<file path="src/rtl/sha_tail_packer_128.sv">
// Packs four 32-bit header words into the 128-bit block tail, writes it to the
// block store, then sweeps the nonce word one write per step request.
module sha_tail_packer_128 #(
  parameter bit NONCE_SWAP = 1'b0
) (
  input  logic         CLK,
  input  logic         RST,
  input  logic         word_valid,
  input  logic [31:0]  word_in,
  output logic         word_ready,
  input  logic         restart,
  input  logic         nonce_step,
  output logic [127:0] block_out,
  output logic         write_en,
  output logic         nonce_wrap
);

  typedef enum logic [1:0] {FILL, WRITE, HOLD} state_t;

  state_t      r_state;
  logic [1:0]  r_word_cnt;
  logic [31:0] w_nonce_cur;
  logic [31:0] w_nonce_inc;
  logic [31:0] w_nonce_nxt;
  logic        w_nonce_max;

  function automatic logic [31:0] bswap(input logic [31:0] v);
    return {v[7:0], v[15:8], v[23:16], v[31:24]};
  endfunction

  // Swapping is its own inverse, so the same function maps in and out.
  assign w_nonce_cur = NONCE_SWAP ? bswap(block_out[31:0]) : block_out[31:0];
  assign w_nonce_inc = w_nonce_cur + 32'd1;
  assign w_nonce_nxt = NONCE_SWAP ? bswap(w_nonce_inc) : w_nonce_inc;
  assign w_nonce_max = (block_out[31:0] == 32'hFFFF_FFFF);

  assign word_ready = (r_state == FILL);

  always_ff @(posedge CLK or posedge RST) begin
    if (RST) begin
      r_state    <= FILL;
      r_word_cnt <= 2'd0;
      block_out  <= '0;
      write_en   <= 1'b0;
      nonce_wrap <= 1'b0;
    end else begin
      write_en   <= 1'b0;
      nonce_wrap <= 1'b0;
      if (restart) begin
        r_state    <= FILL;
        r_word_cnt <= 2'd0;
      end else begin
        case (r_state)
          FILL: begin
            if (word_valid) begin
              case (r_word_cnt)
                2'd0: block_out[127:96] <= word_in;
                2'd1: block_out[95:64]  <= word_in;
                2'd2: block_out[63:32]  <= word_in;
                default: block_out[31:0] <= word_in;
              endcase
              r_word_cnt <= r_word_cnt + 2'd1;
              if (r_word_cnt == 2'd3) begin
                r_state  <= WRITE;
                write_en <= 1'b1;
              end
            end
          end
          WRITE: r_state <= HOLD;
          HOLD: begin
            if (nonce_step) begin
              if (w_nonce_max) begin
                nonce_wrap <= 1'b1;
                r_state    <= FILL;
              end else begin
                block_out[31:0] <= w_nonce_nxt;
                write_en        <= 1'b1;
                r_state         <= WRITE;
              end
            end
          end
          default: r_state <= FILL;
        endcase
      end
    end
  end

endmodule

</file>
<file path="config.mk">
export PLATFORM = ihp-sg13g2
export DESIGN_NAME = sha_tail_packer_128
export DESIGN_NICKNAME = d
export VERILOG_FILES = /design/src/rtl/sha_tail_packer_128.sv
export SDC_FILE = /design/constraint.sdc
export NUM_CORES = 1
export LEC_CHECK = 0
export BUFFER_PORTS_ARGS = -buffer_cell sg13g2_buf_2
export CAP_MARGIN = 20
export CORE_ASPECT_RATIO = 0.8
export CORE_UTILIZATION = 45
export DETAILED_ROUTE_END_ITERATION = 10
export GPL_TIMING_DRIVEN = 0
export MAX_ROUTING_LAYER = Metal4
export PLACE_DENSITY_LB_ADDON = 0.1
export SYNTH_ARGS = -nofsm -noshare
export SYNTH_HDL_FRONTEND = slang
export SYNTH_SLANG_ARGS = --single-unit
</file>
<file path="constraint.sdc">
create_clock -name CLK -period 4.1 [get_ports CLK]
set_input_delay 0.82 -clock CLK [delete_from_list [all_inputs] [get_ports CLK]]
set_output_delay 0.82 -clock CLK [all_outputs]
set_load 0.02 [all_outputs]
</file>
==> results.md, run 1 <==
- Of the total synthesized cell area, the portion taken by AND, OR, NAND and NOR gates is approximately an eighth.
- Across the run, the number of max-cap violations was 0.
- The initial antenna violation count was 0.
- The worst-case reg-to-reg path depth is 18.
- For the worst setup path, the data required time is 4.34 ns.
- The floorplan die area is 38,400 um2.
- The minimum hold slack is 0.314 ns.
- The final setup violation count is 0.
- The maximum clock skew at final layout is 0.00472 ns.
- The wire-length estimate of the detail-placed layout is 23,000 um.
- The number of instances in the synthesized netlist is 554.
- For this configuration, the core starts out at a cell density of a little under half.
- Counting instances, the worst hold path has a depth of 1.
- The diode insertion count for antenna repair is 0.
- The number of iterations in the first detailed-routing pass is 4.
- After synthesis, the largest family of logic cells by area is multiplexers.
- Setup repair after global routing left no endpoint under its margin.
- The highest clock rate is 365 MHz.
- The clock share of power is 32.1%.
- The share of total power consumed by net switching is 23.1%.
- After Yosys synthesis, XOR and XNOR cells account for 0.249% of the synthesized area.
- The flow inserted 0 tap cells.
- The internal power summed over all cells is 3.92 mW.
- After clock tree synthesis, the clock-pin slew on the worst setup and hold paths is 0.02 ns.
- Of the total power, registers draw 49.2%.
- Data arrives at the worst endpoint at around 3 ns.
- The first global-routing pass estimated 43,600 um of wire.
- The number of buffers on the longest clock path is 3.
- STA classifies the critical path endpoint as a register.
- The startpoint identified for the worst register-to-register timing path is block_out[4].
- Headroom to the max-slew limit came out at 75.8%.
- After detailed routing, the Metal3 layer carries 13,800 um of wire.
- The layout overhead on the synthesized area is 29.7%.
- The launching element type of the critical path is a register.
- The insertion delay to the later sink of the worst-skew pair is 0.37 ns.
- The path with the worst hold slack has its endpoint at block_out[123].
- The share of the Yosys chip area taken by registers is about 56%.
- Clock tree synthesis inserted a total of 49 buffers.
- The number of global-route vias before repair came to 5,765.
- The floorplan has 37 rows.
- Gates resized during post-CTS repair numbered 0.
- The largest total area in the synthesized netlist belongs to dfrbpq_1.
- The region available for standard cell placement spans 25,100 um2.
- The number of max-slew violations in the final report is 0.
- The via total after detailed routing is 5,388.
- Detailed routing placed a total of slightly below 800 um of wire on Metal4.
- In this run the register-to-register setup slack is 1.36 ns.
- For this design the total switching power over the nets is between 1 and 1.5 mW.
- The congestion estimate from routability-driven global placement came to roughly 0.63.
- The max-fanout violation count is 1.
- The number of nets in the final layout is 865.
- The via density per instance is around 6.5.
- The type of the worst min-delay path is reg2reg.
- The reported leakage power is 739 nW.
- The total routing usage reported by global routing is 14.1%.
- Hold repair after CTS inserted 0 buffers.
- The register bit count reported by yosys is about 130.
- In this run the vertical extent of the chip is approximately 180 um.
- The highest fanout seen on the critical path is 8.
- The mux contribution to synthesized area is 15.3%.
- TritonCTS built the clock tree.
- The root buffer cell chosen for the clock tree is buf_8.
- The number of synthesis warnings is 1.
- After synthesis, the cell types taking the most area are dfrbpq_1 (56%), mux2_1 (15%), a221oi_1 (2.4%), a21oi_1 (2.3%), nand3_1 (2.3%).
- The part of the total power dissipated in combinational logic is between 10% and 20%.
- In the final timing run, aggregate negative setup slack is 0 ns.
- After detailed routing, the average wire length per cell comes to approximately 35 um.
- The worst setup path is of the reg2reg kind.
- In this run the power density over the cells is 338 nW/um2.
- The number of clock sinks is 134.
- The final reports fail on max-fanout violations.
- The count of antenna-violating nets left after detailed routing is 0.
- The post-layout minimum cycle time is between 2 and 3 ns.
- The combined area of all synthesized cells is 11,700 um2.
- For this block, the initial DRC count from the detailed router was 250.
- The area after detailed placement is roughly 14,000 um2.
- The routed wire length is a little under 30,000 um.
- Entering global routing, the biggest net connects 17 pins.
- During I/O placement, the number of pins put on the boundary was approximately 170.
- Summing the areas of all compound-gate instances in the mapped netlist gives 9.05% of the synthesized area.
- In the final routing, the length of wire on Metal2 measures between 10,000 and 15,000 um.
- The final-report hold violation count is 0.
- In the routed design, unresolved DRC markers number 0.
- The horizontal die dimension is about 210 um.
- For the pin with the worst max-slew slack, the measured transition is 0.606 ns.
- The start point of the worst hold path is block_out[123].
- The share of post-route cells with drive strength above 1 is 31.0%.
- The end of the worst register-to-register path is block_out[4].
- The run finished, with violations left.
- The number of port buffers is 166.
- The number of nets handed over by synthesis was 591.
- The final design area excluding fillers is 15,100 um2.
- The number of post-CTS setup repair buffers is 0.
- The top cell type by area accounts for 56.3% of the synthesized area.
- The highest ir drop seen on vdd is 7520 uV.
- The post-synthesis area per instance is 21.0 um2.
- The number of different library cells used by synthesis comes to 33.
- In the finished design, the share of the clock period the worst path needs comes to 66.9%.
- After global routing the overflow that remains totals 0.
- The depth of the CTS H-tree is 5.
[layer usage]
| metal | vias up | GRT usage, % | share of wire [%] |
|---|---|---|---|
| Metal3 | 167 | 17.5 | 47 |
| Metal2 | 2527 | 23.9 | 51 |
| Metal1 | 2694 | - | - |
| Metal4 | 0 | 0.116 | 2.7 |
| Metal5 | - | - | 0 |
[layout by cell type (no fill, tap or decap), types with 2 or more instances in the layout]
cell type  count
nand2_1       18
and4_1         8
a21o_1         5
nor3_1        19
and3_1         3
nand2_2        2
nor4_1         7
a21oi_2        7
o21ai_1       28
nor4_2         3
or2_1          5
nand3b_1       2
and2_1        13
xor2_1         2
dfrbpq_1     134
nand4_1       17
buf_8         39
nor2_1        20
nand2b_1       8
inv_1         17
a22oi_1        8
nand3_1       29
buf_2        181
a21oi_1       30
buf_1         78
a221oi_1      19
or4_1          4
mux2_1        98
buf_4          8
buf_16        17
[power by group through the flow]
| stage | Clock, mW | Sequential, mW | Combinational (mW) |
|---|---|---|---|
| 2_1_floorplan | 0 | 2.72 | 0.303 |
| 3_3_place_gp | 0 | 2.52 | 0.956 |
| 3_5_place_dp | 0 | 2.52 | 0.977 |
| 4_1_cts | 1.65 | 2.51 | 0.977 |
| 5_1_grt | 1.72 | 2.55 | 1.03 |
| 6_report | 1.63 | 2.51 | 0.957 |
[per-stage QoR]
step	power (mW)	util, %	std cells	worst slack, ns
detailed placement	3.49	54.0	777	1.40
CTS	5.14	60.2	832	1.37
global route	5.29	60.2	832	1.19
global placement	3.48	52.4	720	-0.0832
floorplan	3.02	-	554	0.783
finish	5.10	60.2	832	1.36
[state kept, by name, indices dropped and copies added (netlist names)]
register and count:
block_out 128, nonce_wrap 1, r_state 2, r_word_cnt 2, write_en 1
[critical path: stages (launching register included)]
cell and delay (ns):
dfrbpq_1 0.21, buf_8 0.10, buf_1 0.14, and4_1 0.19, buf_8 0.08, buf_1 0.16, and4_1 0.22, buf_8 0.08
buf_1 0.18, nand3_1 0.12, buf_4 0.10, buf_1 0.17, nand2_2 0.08, buf_8 0.11, inv_8 0.03, buf_1 0.22
buf_16 0.14, buf_1 0.19, a21oi_2 0.10
[cell families after synthesis]
group	Yosys count
AND/OR/NAND/NOR	160
flip-flops	134
multiplexers	98
AO/OA/AOI/OAI	97
buffers and inverters	63
XOR/XNOR	2
[cell usage after synthesis]
cell and instances:
or2_1 5, buf_2 15, nand3_1 29, xor2_1 2, mux2_1 98, a22oi_1 8
a21o_1 5, nor2_1 20, o21ai_1 28, nand2b_1 8, inv_8 1, nand2_2 2
nor3_1 19, and4_1 8, buf_16 1, dfrbpq_1 134, or3_1 1, and3_1 3
nand3b_1 2, buf_1 21, buf_4 8, a221oi_1 19, and2_1 13, nor4_1 7
nor4_2 3, a21oi_1 30, a21oi_2 7, nor2b_1 1, or4_1 4, inv_1 11
nand2_1 18, buf_8 6, nand4_1 17
[worst max path at each step]
stage / slack [ns] / startpoint / to
floorplan: 0.78 / RST / block_out[0]
global placement: -0.08 / RST / block_out[59]
detailed placement: 1.40 / block_out[4] / block_out[4]
CTS: 1.37 / block_out[4] / block_out[4]
global route: 1.19 / block_out[4] / block_out[4]
finish: 1.36 / block_out[4] / block_out[4]
[area by class of cell]
class	instances	area, um2
flip-flops and latches	134	6560
clock buffers	49	1500
clock inverters	6	32.7
fillers	1307	10000
repair buffers	223	1920
inverters	12	78.0
plain buffers	51	591
multi-input cells	357	4420
No activity file was read; power rests on OpenSTA's default activity.
==> run 2: changes to the inputs <==
--- a/config.mk
+++ b/config.mk
@@ -5,6 +5,7 @@
 export SDC_FILE = /design/constraint.sdc
 export NUM_CORES = 1
 export LEC_CHECK = 0
+export ABC_AREA = 1
 export BUFFER_PORTS_ARGS = -buffer_cell sg13g2_buf_2
 export CAP_MARGIN = 20
 export CORE_ASPECT_RATIO = 0.8
==> constraint.sdc (replaced) <==
create_clock -name CLK -period 2.35 [get_ports CLK]
set_input_delay 0.47 -clock CLK [delete_from_list [all_inputs] [get_ports CLK]]
set_output_delay 0.47 -clock CLK [all_outputs]
set_load 0.02 [all_outputs]
==> run 2 against run 1 <==
  * The flow finishes with violations (max-fanout violations, negative setup slack)
  * Register-to-register slack worse by 1.6 ns
  * Critical path depth is 6 higher
  * Routed wire length down 0.48%
  * Setup slack worse by 1.6 ns
  * Sequential share of layout area down 0.92 points
  * Count of clock-buffer cells in the layout is the same
  * Combinational power grew to 3.1 times the previous value
  * Clock power rose by 77%
  * Via count grew 9.1%
  * Flip-flop and latch count unchanged
  * Critical endpoint is now block_out[31]
==> results.md, run 2 <==
- The number of port buffers is 167 (+0.60%).
- The net count of the mapped netlist is 700 (+18%).
- The power per cell area was 694 nW/um2 (+110%).
- The highest clock rate is 390 MHz (+6.8%).
- The type of the worst min-delay path is in2reg.
- The standard cell core area came to 23,600 um2 (-6.1%).
- The Metal4 wire length is 910 um (+15%).
- The number of synthesis warnings is 1 (unchanged).
- The routed wire length is 29,300 um (-0.48%).
- The slowest stage of the critical path is the dfrbpq_2 cell.
- The initial antenna violation count is 0 (unchanged).
- The number of instances in the synthesized netlist came to 663 (+20%).
- By instance count, the leading cell after synthesis is nand2_1.
- The total number of cells along the worst setup path is 24 (+6).
- The part of the total power dissipated in combinational logic is 27.3% (+8.5 points).
- The number of distinct library cells after synthesis is 25 (-24%).
- The top-level port count is 168 (unchanged).
- The total routing usage reported by global routing is 14.8% (+0.70 points).
- Setup repair after global routing could not meet its margin everywhere.
- The launching element type of the critical path is a register.
- Leaving out fill and tap cells, the most frequent cells in the layout are buf_2 (170), buf_1 (146), nand2_1 (131).
- The fraction of post-synthesis cell area in the top cell type by area is 60.4% (+4.1 points).
- The part of the cycle the worst path needs was 109% (+42 points).
- The minimum setup slack after placement is -0.981 ns (-2.38 ns).
- The post-synthesis area per instance came to 16.4 um2 (-22%).
- The final-report hold violation count is 0 (unchanged).
- The number of buffers inserted during clock tree synthesis was 49 (unchanged).
- The share of post-route cells with drive strength above 1 is 29.6% (-1.4 points).
- The insertion delay to the later sink of the worst-skew pair came to 0.37 ns (about the same).
- The routed length per instance came to 28.9 um (-19%).
- The register bit count reported by yosys is 134 (unchanged).
- The worst hold path begins at restart.
- The clock slew seen by the registers of the worst setup and hold paths was 0.03 ns (about the same).
- The diode insertion count for antenna repair is 0 (unchanged).
- The delay contributed by the slowest stage of the critical path is 0.19 ns (-0.03 ns).
- The sum of overflow across all layers after global routing came to 0 (unchanged).
- The number of iterations in the first detailed-routing pass came to 4 (unchanged).
- The post-layout minimum cycle time is 2.57 ns (-0.174 ns).
- The via density per instance came to 5.79 (-11%).
- The internal power summed over all cells is 7.72 mW (+97%).
- The count of antenna-violating nets left after detailed routing came to 0 (unchanged).
- The register name with the most flops is block_out.
- The switching power came to 3.01 mW (+150%).
- The depth of the CTS H-tree is 5 (unchanged).
- The effective utilization at floorplan came to 46.1% (-0.33 points).
- Compared with the post-synthesis result, the final layout area differs by 42.2%.
- The number of remaining DRC errors is 0 (unchanged).
- The highest fanout seen on the critical path is 5 (-3).
- The max-fanout violation count was 1 (unchanged).
- The horizontal die dimension came to 209 um (-2.9%).
- The power share of the sequential group is 45.8% (-3.4 points).
- The via total after detailed routing is 5,881 (+9.1%).
- The number of buffers on the longest clock path is 3 (unchanged).
- The flip-flop count of the largest register, all copies and words added came to 128 (unchanged).
- The clock share of power is 26.9% (-5.2 points).
- The number of max-slew violations in the final report is 0 (unchanged).
- The count of buffer and inverter cells on the critical path came to 3 (-10).
- The wire length the detailed router placed on Metal2 came to 15,400 um (+3.2%).
- In the synthesized netlist the dominant register cell turns out to be dfrbpq_1.
- The area after detailed placement is 12,800 um2 (-5.4%).
- The count of maximum capacitance violations is 0 (unchanged).
- The slack of the critical path came to -0.217 ns (-1.58 ns).
- The total half-perimeter wirelength after legalization and detailed placement was 21,500 um (-6.7%).
- The top layer used by detailed routing is Metal4.
- The number of global-route vias before repair came to 6,156 (+6.8%).
- The Metal3 wire length is 13,000 um (-5.4%).
- Clock tree synthesis selected as its root buffer the cell buf_8.
- The number of nets in the final layout is 1,049 (+21%).
- The sequential fraction of the synthesis area is 60.4% (+4.1 points).
- In the post-synthesis netlist, the biggest area contributors are dfrbpq_1 (60%), o21ai_1 (11%), nand2_1 (9.2%), inv_1 (3.8%), nand3_1 (2.9%).
- The row count is 36 (-2.7%).
- The floorplan die area is 36,300 um2 (-5.6%).
- The routability congestion estimate is 0.657 (+4.3%).
- TritonCTS built the clock tree.
- The library cell used most frequently in the layout, excluding fill and tap cells, is buf_2.
- The transition time of the tightest slew-check pin is 0.252 ns (-0.354 ns).
- The kind of cell adding the most delay to the critical path is simple AND/OR/NAND/NOR gates.
- The synthesized design spends more area on one cell type than any other, namely dfrbpq_1.
- The highest ir drop seen on vdd is 11,400 uV (+52%).
- The well-tap cell count is 0 (unchanged).
- The combined area of all synthesized cells was 10,900 um2 (-6.8%).
- The worst hold path depth came to 2 (+1).
- In this run the worst setup path begins at block_out[0].
- Walking the worst path, the cells encountered are nand2_2, nor3_2, nand4_1, buf_1, nor3_2, nand4_1, nor3_2, buf_2, nand2_2, nor2_2, nand2_2, nor2_2, nand2_2, nor2_2, nand3_1, nor3_2, nand4_1, buf_4, nor3_2, nand2_1, nand2_1, nand3_1, nand2_1, nand2_2.
- The final design area excluding fillers is 15,400 um2 (+2.3%).
- The final setup violation count came to 35 (+35).
- The worst-case reg-to-reg path depth is 24 (+6).
- The overall power of the completed layout is 10.7 mW (+110%).
- The required time of the critical path was 2.61 ns (-1.73 ns).
- The number of clock sinks is 134 (unchanged).
- By count the netlist is led by nand2_1 (137), dfrbpq_1 (134), o21ai_1 (129).
- The worst endpoint data arrival time is 2.82 ns (-0.16 ns).
- The pin count of the biggest net entering global routing is 17 (unchanged).
- The startpoint identified for the worst register-to-register timing path is block_out[0].
- The wire length of the first global-routing pass came to 44,400 um (+1.9%).
- The run finished, with violations left.
- The checks that failed: max-fanout violations, negative setup slack.
- In the final layout, the registers with the most flip-flops are block_out (128), r_state (2), r_word_cnt (2).
- The die extent in y is 174 um (-2.8%).
- STA classifies the critical path endpoint as a register.
- The share of total power consumed by net switching is 28.0% (+4.9 points).
- The reported leakage power is 625 nW (-15%).
- The starting DRC count in detailed routing was 275 (+10%).
- The maximum clock skew at final layout is 0.00844 ns (+0.00372 ns).
- The layout filler cell count came to 1,205 (-7.8%).
- The kind of critical path is reg2reg.
- The number of buffers added to fix hold violations after cts is 0 (unchanged).
- The worst relative slew slack was 89.9% (+14 points).
[run 2: cell count changes after synthesis, moves of 16 or more]
cell      change
a221oi_1     -19
inv_1        +65
mux2_1       -97
nand2_1     +119
nor2_1       +19
nor3_1       -16
o21ai_1     +101
[run 2: layout make-up]
class                           count  area (um2)  area share, %
Sequential cell                   134        6570           42.5
Multi-Input combinational cell    413        3720           24.1
Timing Repair Buffer              299        2750           17.8
Clock buffer                       49        1500           9.74
Buffer                             38         443           2.87
Inverter                           77         434           2.81
Clock inverter                      6        32.7          0.211
[run 2: worst paths after layout]
kind	slack, ns	end
max	-0.22	block_out[31]
min	0.25	nonce_wrap
max reg2reg	-0.22	block_out[31]
min reg2reg	0.28	block_out[59]
max in group asynchronous	1.13	block_out[66]
min in group asynchronous	0.66	nonce_wrap
[run 2: what timing repair did]
item / in CTS / in global routing
pin swaps: 15 / 21
setup buffers: 76 / 18
endpoints found under the hold margin: 0 / 0
endpoints found under the setup margin: 35 / 35
resized for setup: 72 / 19
[run 2: cells by family after synthesis]
group	count (synthesis)	share of synthesized area, %
AO/OA/AOI/OAI	164	13.8
XOR/XNOR	4	0.534
buffers and inverters	116	6.92
flip-flops	134	60.4
multiplexers	1	0.167
AND/OR/NAND/NOR	244	18.1
[run 2: per-stage QoR]
stage	instances	hold slack, ns	util (%)	setup TNS [ns]
after floorplan	663	0.291	-	-1.47
after global placement	830	0.277	52.6	-20.51
after detailed placement	889	0.280	54.4	-30.92
after CTS	1012	0.229	65.0	-8.64
after global routing	1016	0.224	65.5	-12.32
final	1016	0.251	65.5	-5.43
[run 2: metal layers]
layer   global-route usage (%)  vias to the layer above
Metal1                       -                     2979
Metal2                    26.5                     2762
Metal3                    17.0                      140
Metal4                   0.394                        0
Metal5                       -                        -
[run 2: power by group through the flow]
stage          clock network, mW  logic (mW)  registers (mW)
6_report                    2.89        2.93            4.91
5_1_grt                     3.02        3.19            5.00
4_1_cts                     2.89        2.91            4.91
3_5_place_dp                   0        2.64            4.92
3_3_place_gp                   0        2.55            4.89
2_1_floorplan                  0       0.884            5.43
==> run 3: changes to the inputs <==
==> constraint.sdc (replaced) <==
create_clock -name CLK -period 3 [get_ports CLK]
set_input_delay 0.6 -clock CLK [delete_from_list [all_inputs] [get_ports CLK]]
set_output_delay 0.6 -clock CLK [all_outputs]
set_load 0.02 [all_outputs]
==> run 3 against run 2 <==
  * The flow finishes with violations (max-fanout violations)
  * Via count decreased by 4.3%
  * Global-route usage down 0.72 points
  * Design area down 6.0%
  * Critical path depth shrank 6
  * Non-clock buffer count decreased by 60
  * Combinational power decreased by 29%
  * Count of clock-buffer cells in the layout did not move
  * Total power down 24%
  * Core utilization down 3.9 points
  * Hold slack improved by 0.039 ns
  * Sequential share of layout area rose by 2.7 points
  * First-iteration DRC count decreased by 13%
  * Largest cell class unchanged
  * Largest power group unchanged
  * Highest routed layer unchanged
==> results.md, run 3 (synthesized netlist as in run 2, its figures left out) <==
- The run finished, with violations left.
- The checks that failed: max-fanout violations.
- The well-tap cell count is 0 (unchanged).
- The maximum clock skew at final layout came to 0.00803 ns (-0.000402 ns).
- The number of buffers inserted during clock tree synthesis was 49 (unchanged).
- The minimum setup slack after placement is -0.480 ns (+0.501 ns).
- The total routing usage reported by global routing is 14.1% (-0.72 points).
- The final setup violation count is 0 (-100%).
- The number of buffers on the longest clock path is 3 (unchanged).
- The clock tree from TritonCTS is built.
- The number of port buffers is 167 (unchanged).
- The number of global-route vias before repair is 5,907 (-4.0%).
- The launching element type of the critical path is a register.
- The routed length per instance came to 29.2 um (+1.0%).
- The total half-perimeter wirelength after legalization and detailed placement is 21,700 um (+1.1%).
- The transition time of the tightest slew-check pin is 0.251 ns (-0.00175 ns).
- The buffer cell driving the clock tree root is buf_8.
- The post-layout minimum cycle time is 2.72 ns (+0.150 ns).
- STA classifies the critical path endpoint as a register.
- The routed wire length is 27,900 um (-4.9%).
- The pin count of the biggest net entering global routing is 17 (unchanged).
- The number of max-slew violations in the final report came to 0 (unchanged).
- The number of iterations in the first detailed-routing pass is 4 (unchanged).
- The slack of the critical path is 0.283 ns (+0.500 ns).
- The reported leakage power is 662 nW (+5.9%).
- The routability congestion estimate is 0.649 (-1.3%).
- The highest ir drop seen on vdd came to 7300 uV (-36%).
- The wire length of the first global-routing pass was 42,400 um (-4.5%).
- The number of nets in the final layout is 989 (-5.7%).
- The max-fanout violation count is 1 (unchanged).
- The worst relative slew slack is 90.0% (about the same).
- The share of post-route cells with drive strength above 1 is 26.2% (-3.5 points).
- The power per cell area is 563 nW/um2 (-19%).
- The highest fanout seen on the critical path came to 8 (+3).
- The depth of the CTS H-tree is 5 (unchanged).
- The clock slew seen by the registers of the worst setup and hold paths is 0.02 ns (about the same).
- The aggregate negative setup slack came to 0 ns (+5.43 ns).
- The required time of the critical path is 3.24 ns (+0.63 ns).
- The standard cell core area is 23,600 um2 (unchanged).
- The min-delay analysis places its worst path in the category reg2reg.
- The register name with the most flops is block_out.
- The count of maximum capacitance violations was 0 (unchanged).
- The sum of overflow across all layers after global routing is 0 (unchanged).
- The insertion delay to the later sink of the worst-skew pair came to 0.37 ns (about the same).
- The via total after detailed routing is 5,631 (-4.3%).
- By startpoint and endpoint, the worst setup path is classified as reg2reg.
- Walking the worst path, the cells encountered are nand2_2, nor3_2, nand4_1, nor3_2, nand4_1, nor3_2, nand4_1, nor3_2, nand4_1, nor3_2, nand3_1, nor3_2, nand4_1, nand3_1, buf_8, buf_1, buf_4, a21oi_1.
- The top-level port count is 168 (unchanged).
- The effective utilization at floorplan was 46.1% (unchanged).
- For this design, the slowest cell found on the critical path is dfrbpq_1.
- Grouping stages by cell kind, the critical path spends the most delay in simple AND/OR/NAND/NOR gates.
- The count of antenna-violating nets left after detailed routing came to 0 (unchanged).
- The delay contributed by the slowest stage of the critical path is 0.21 ns (+0.02 ns).
- The starting DRC count in detailed routing is 240 (-13%).
- The count of buffer and inverter cells on the critical path came to 3 (unchanged).
- By instance count, the cell type seen most on the critical path is nor3_2.
- The flip-flop count of the largest register, all copies and words added came to 128 (unchanged).
- The number of clock sinks is 134 (unchanged).
- The highest clock rate is 368 MHz (-5.5%).
- The worst endpoint data arrival time came to 2.96 ns (+0.14 ns).
- The die extent in y is 174 um (unchanged).
- The diode insertion count for antenna repair is 0 (unchanged).
- The part of the cycle the worst path needs is 90.6% (-19 points).
- The final-report hold violation count is 0 (unchanged).
- The number of remaining DRC errors is 0 (unchanged).
- The via density per instance was 5.89 (+1.8%).
- The floorplan die area was 36,300 um2 (unchanged).
- The largest registers in the layout are block_out (128), r_state (2), r_word_cnt (2).
- The top cell types in the final layout, fill and taps aside, are buf_2 (171), nand2_1 (137), dfrbpq_1 (133).
- The initial antenna violation count is 0 (unchanged).
- The layout overhead on the synthesized area is 33.7%.
- Leaving out fill and tap cells, the most frequent cell in the layout is buf_2.
- The horizontal die dimension is 209 um (unchanged).
- The row count is 36 (unchanged).
## run 3: changes by cell type in the layout (fill, tap and decap cells not counted), sizes merged
cell	change
buf	-60
## run 3: repair_timing
| item | 4_1_cts | 5_1_grt |
|---|---|---|
| hold buffers | 0 | 0 |
| pin swaps | 3 | 10 |
| endpoints found under the setup margin | 34 | 34 |
| gates resized for setup | 9 | 13 |
| setup buffers | 3 | 11 |
## run 3: final cells by class
class / instances / area [um2]
Clock inverter: 6 / 32.7
Inverter: 77 / 423
Buffer: 38 / 328
Multi-Input combinational cell: 413 / 3570
Timing Repair Buffer: 239 / 2100
Sequential cell: 134 / 6570
Fill cell: 1264 / 9060
Clock buffer: 49 / 1500
## run 3: path summary, 6_finish.rpt
path | cells past startpoint | startpoint | slack [ns] | to
setup / recovery | 18 | block_out[1] | 0.28 | block_out[19]
hold / removal | 2 | block_out[53] | 0.29 | block_out[53]
setup reg to reg | 18 | block_out[1] | 0.28 | block_out[19]
hold reg to reg | 2 | block_out[53] | 0.29 | block_out[53]
max in group asynchronous | 6 | RST | 1.78 | block_out[56]
min in group asynchronous | 3 | RST | 0.59 | nonce_wrap
## run 3: worst reg2reg max path: cells and delay by family (launching register included)
family / cells / stage delay (ns)
AND/OR/NAND/NOR: 14 / 1.91
buffers and inverters: 3 / 0.38
flip-flops: 1 / 0.21
AO/OA/AOI/OAI: 1 / 0.08
## run 3: metrics by stage
stage	util, %	total power [mW]	hold WS (ns)	cell area, um2	std cells
after global placement	52.5	5.82	0.277	12400	830
after floorplan	-	4.94	0.291	10900	663
final	61.6	8.18	0.289	14500	956
after detailed placement	54.3	5.92	0.281	12800	888
after global routing	61.6	8.55	0.297	14500	956
after CTS	61.0	8.19	0.289	14400	946
## run 3: report_power, final
group          total (mW)  internal (mW)  switching [mW]
Combinational        2.08          0.788            1.29
Sequential           3.85           3.53           0.317
Clock                2.25           1.58           0.666
Total                8.18           5.90            2.27
## run 3: routing by layer
layer   GRT usage (%)  wire length (um)  share of wire [%]  vias to the layer above
Metal1              -                 -                  -                     2857
Metal2           24.0             14200                 51                     2630
Metal3           17.4             13100                 47                      144
Metal4          0.131               593                2.1                        0
Metal5              -                 0                  0                        -
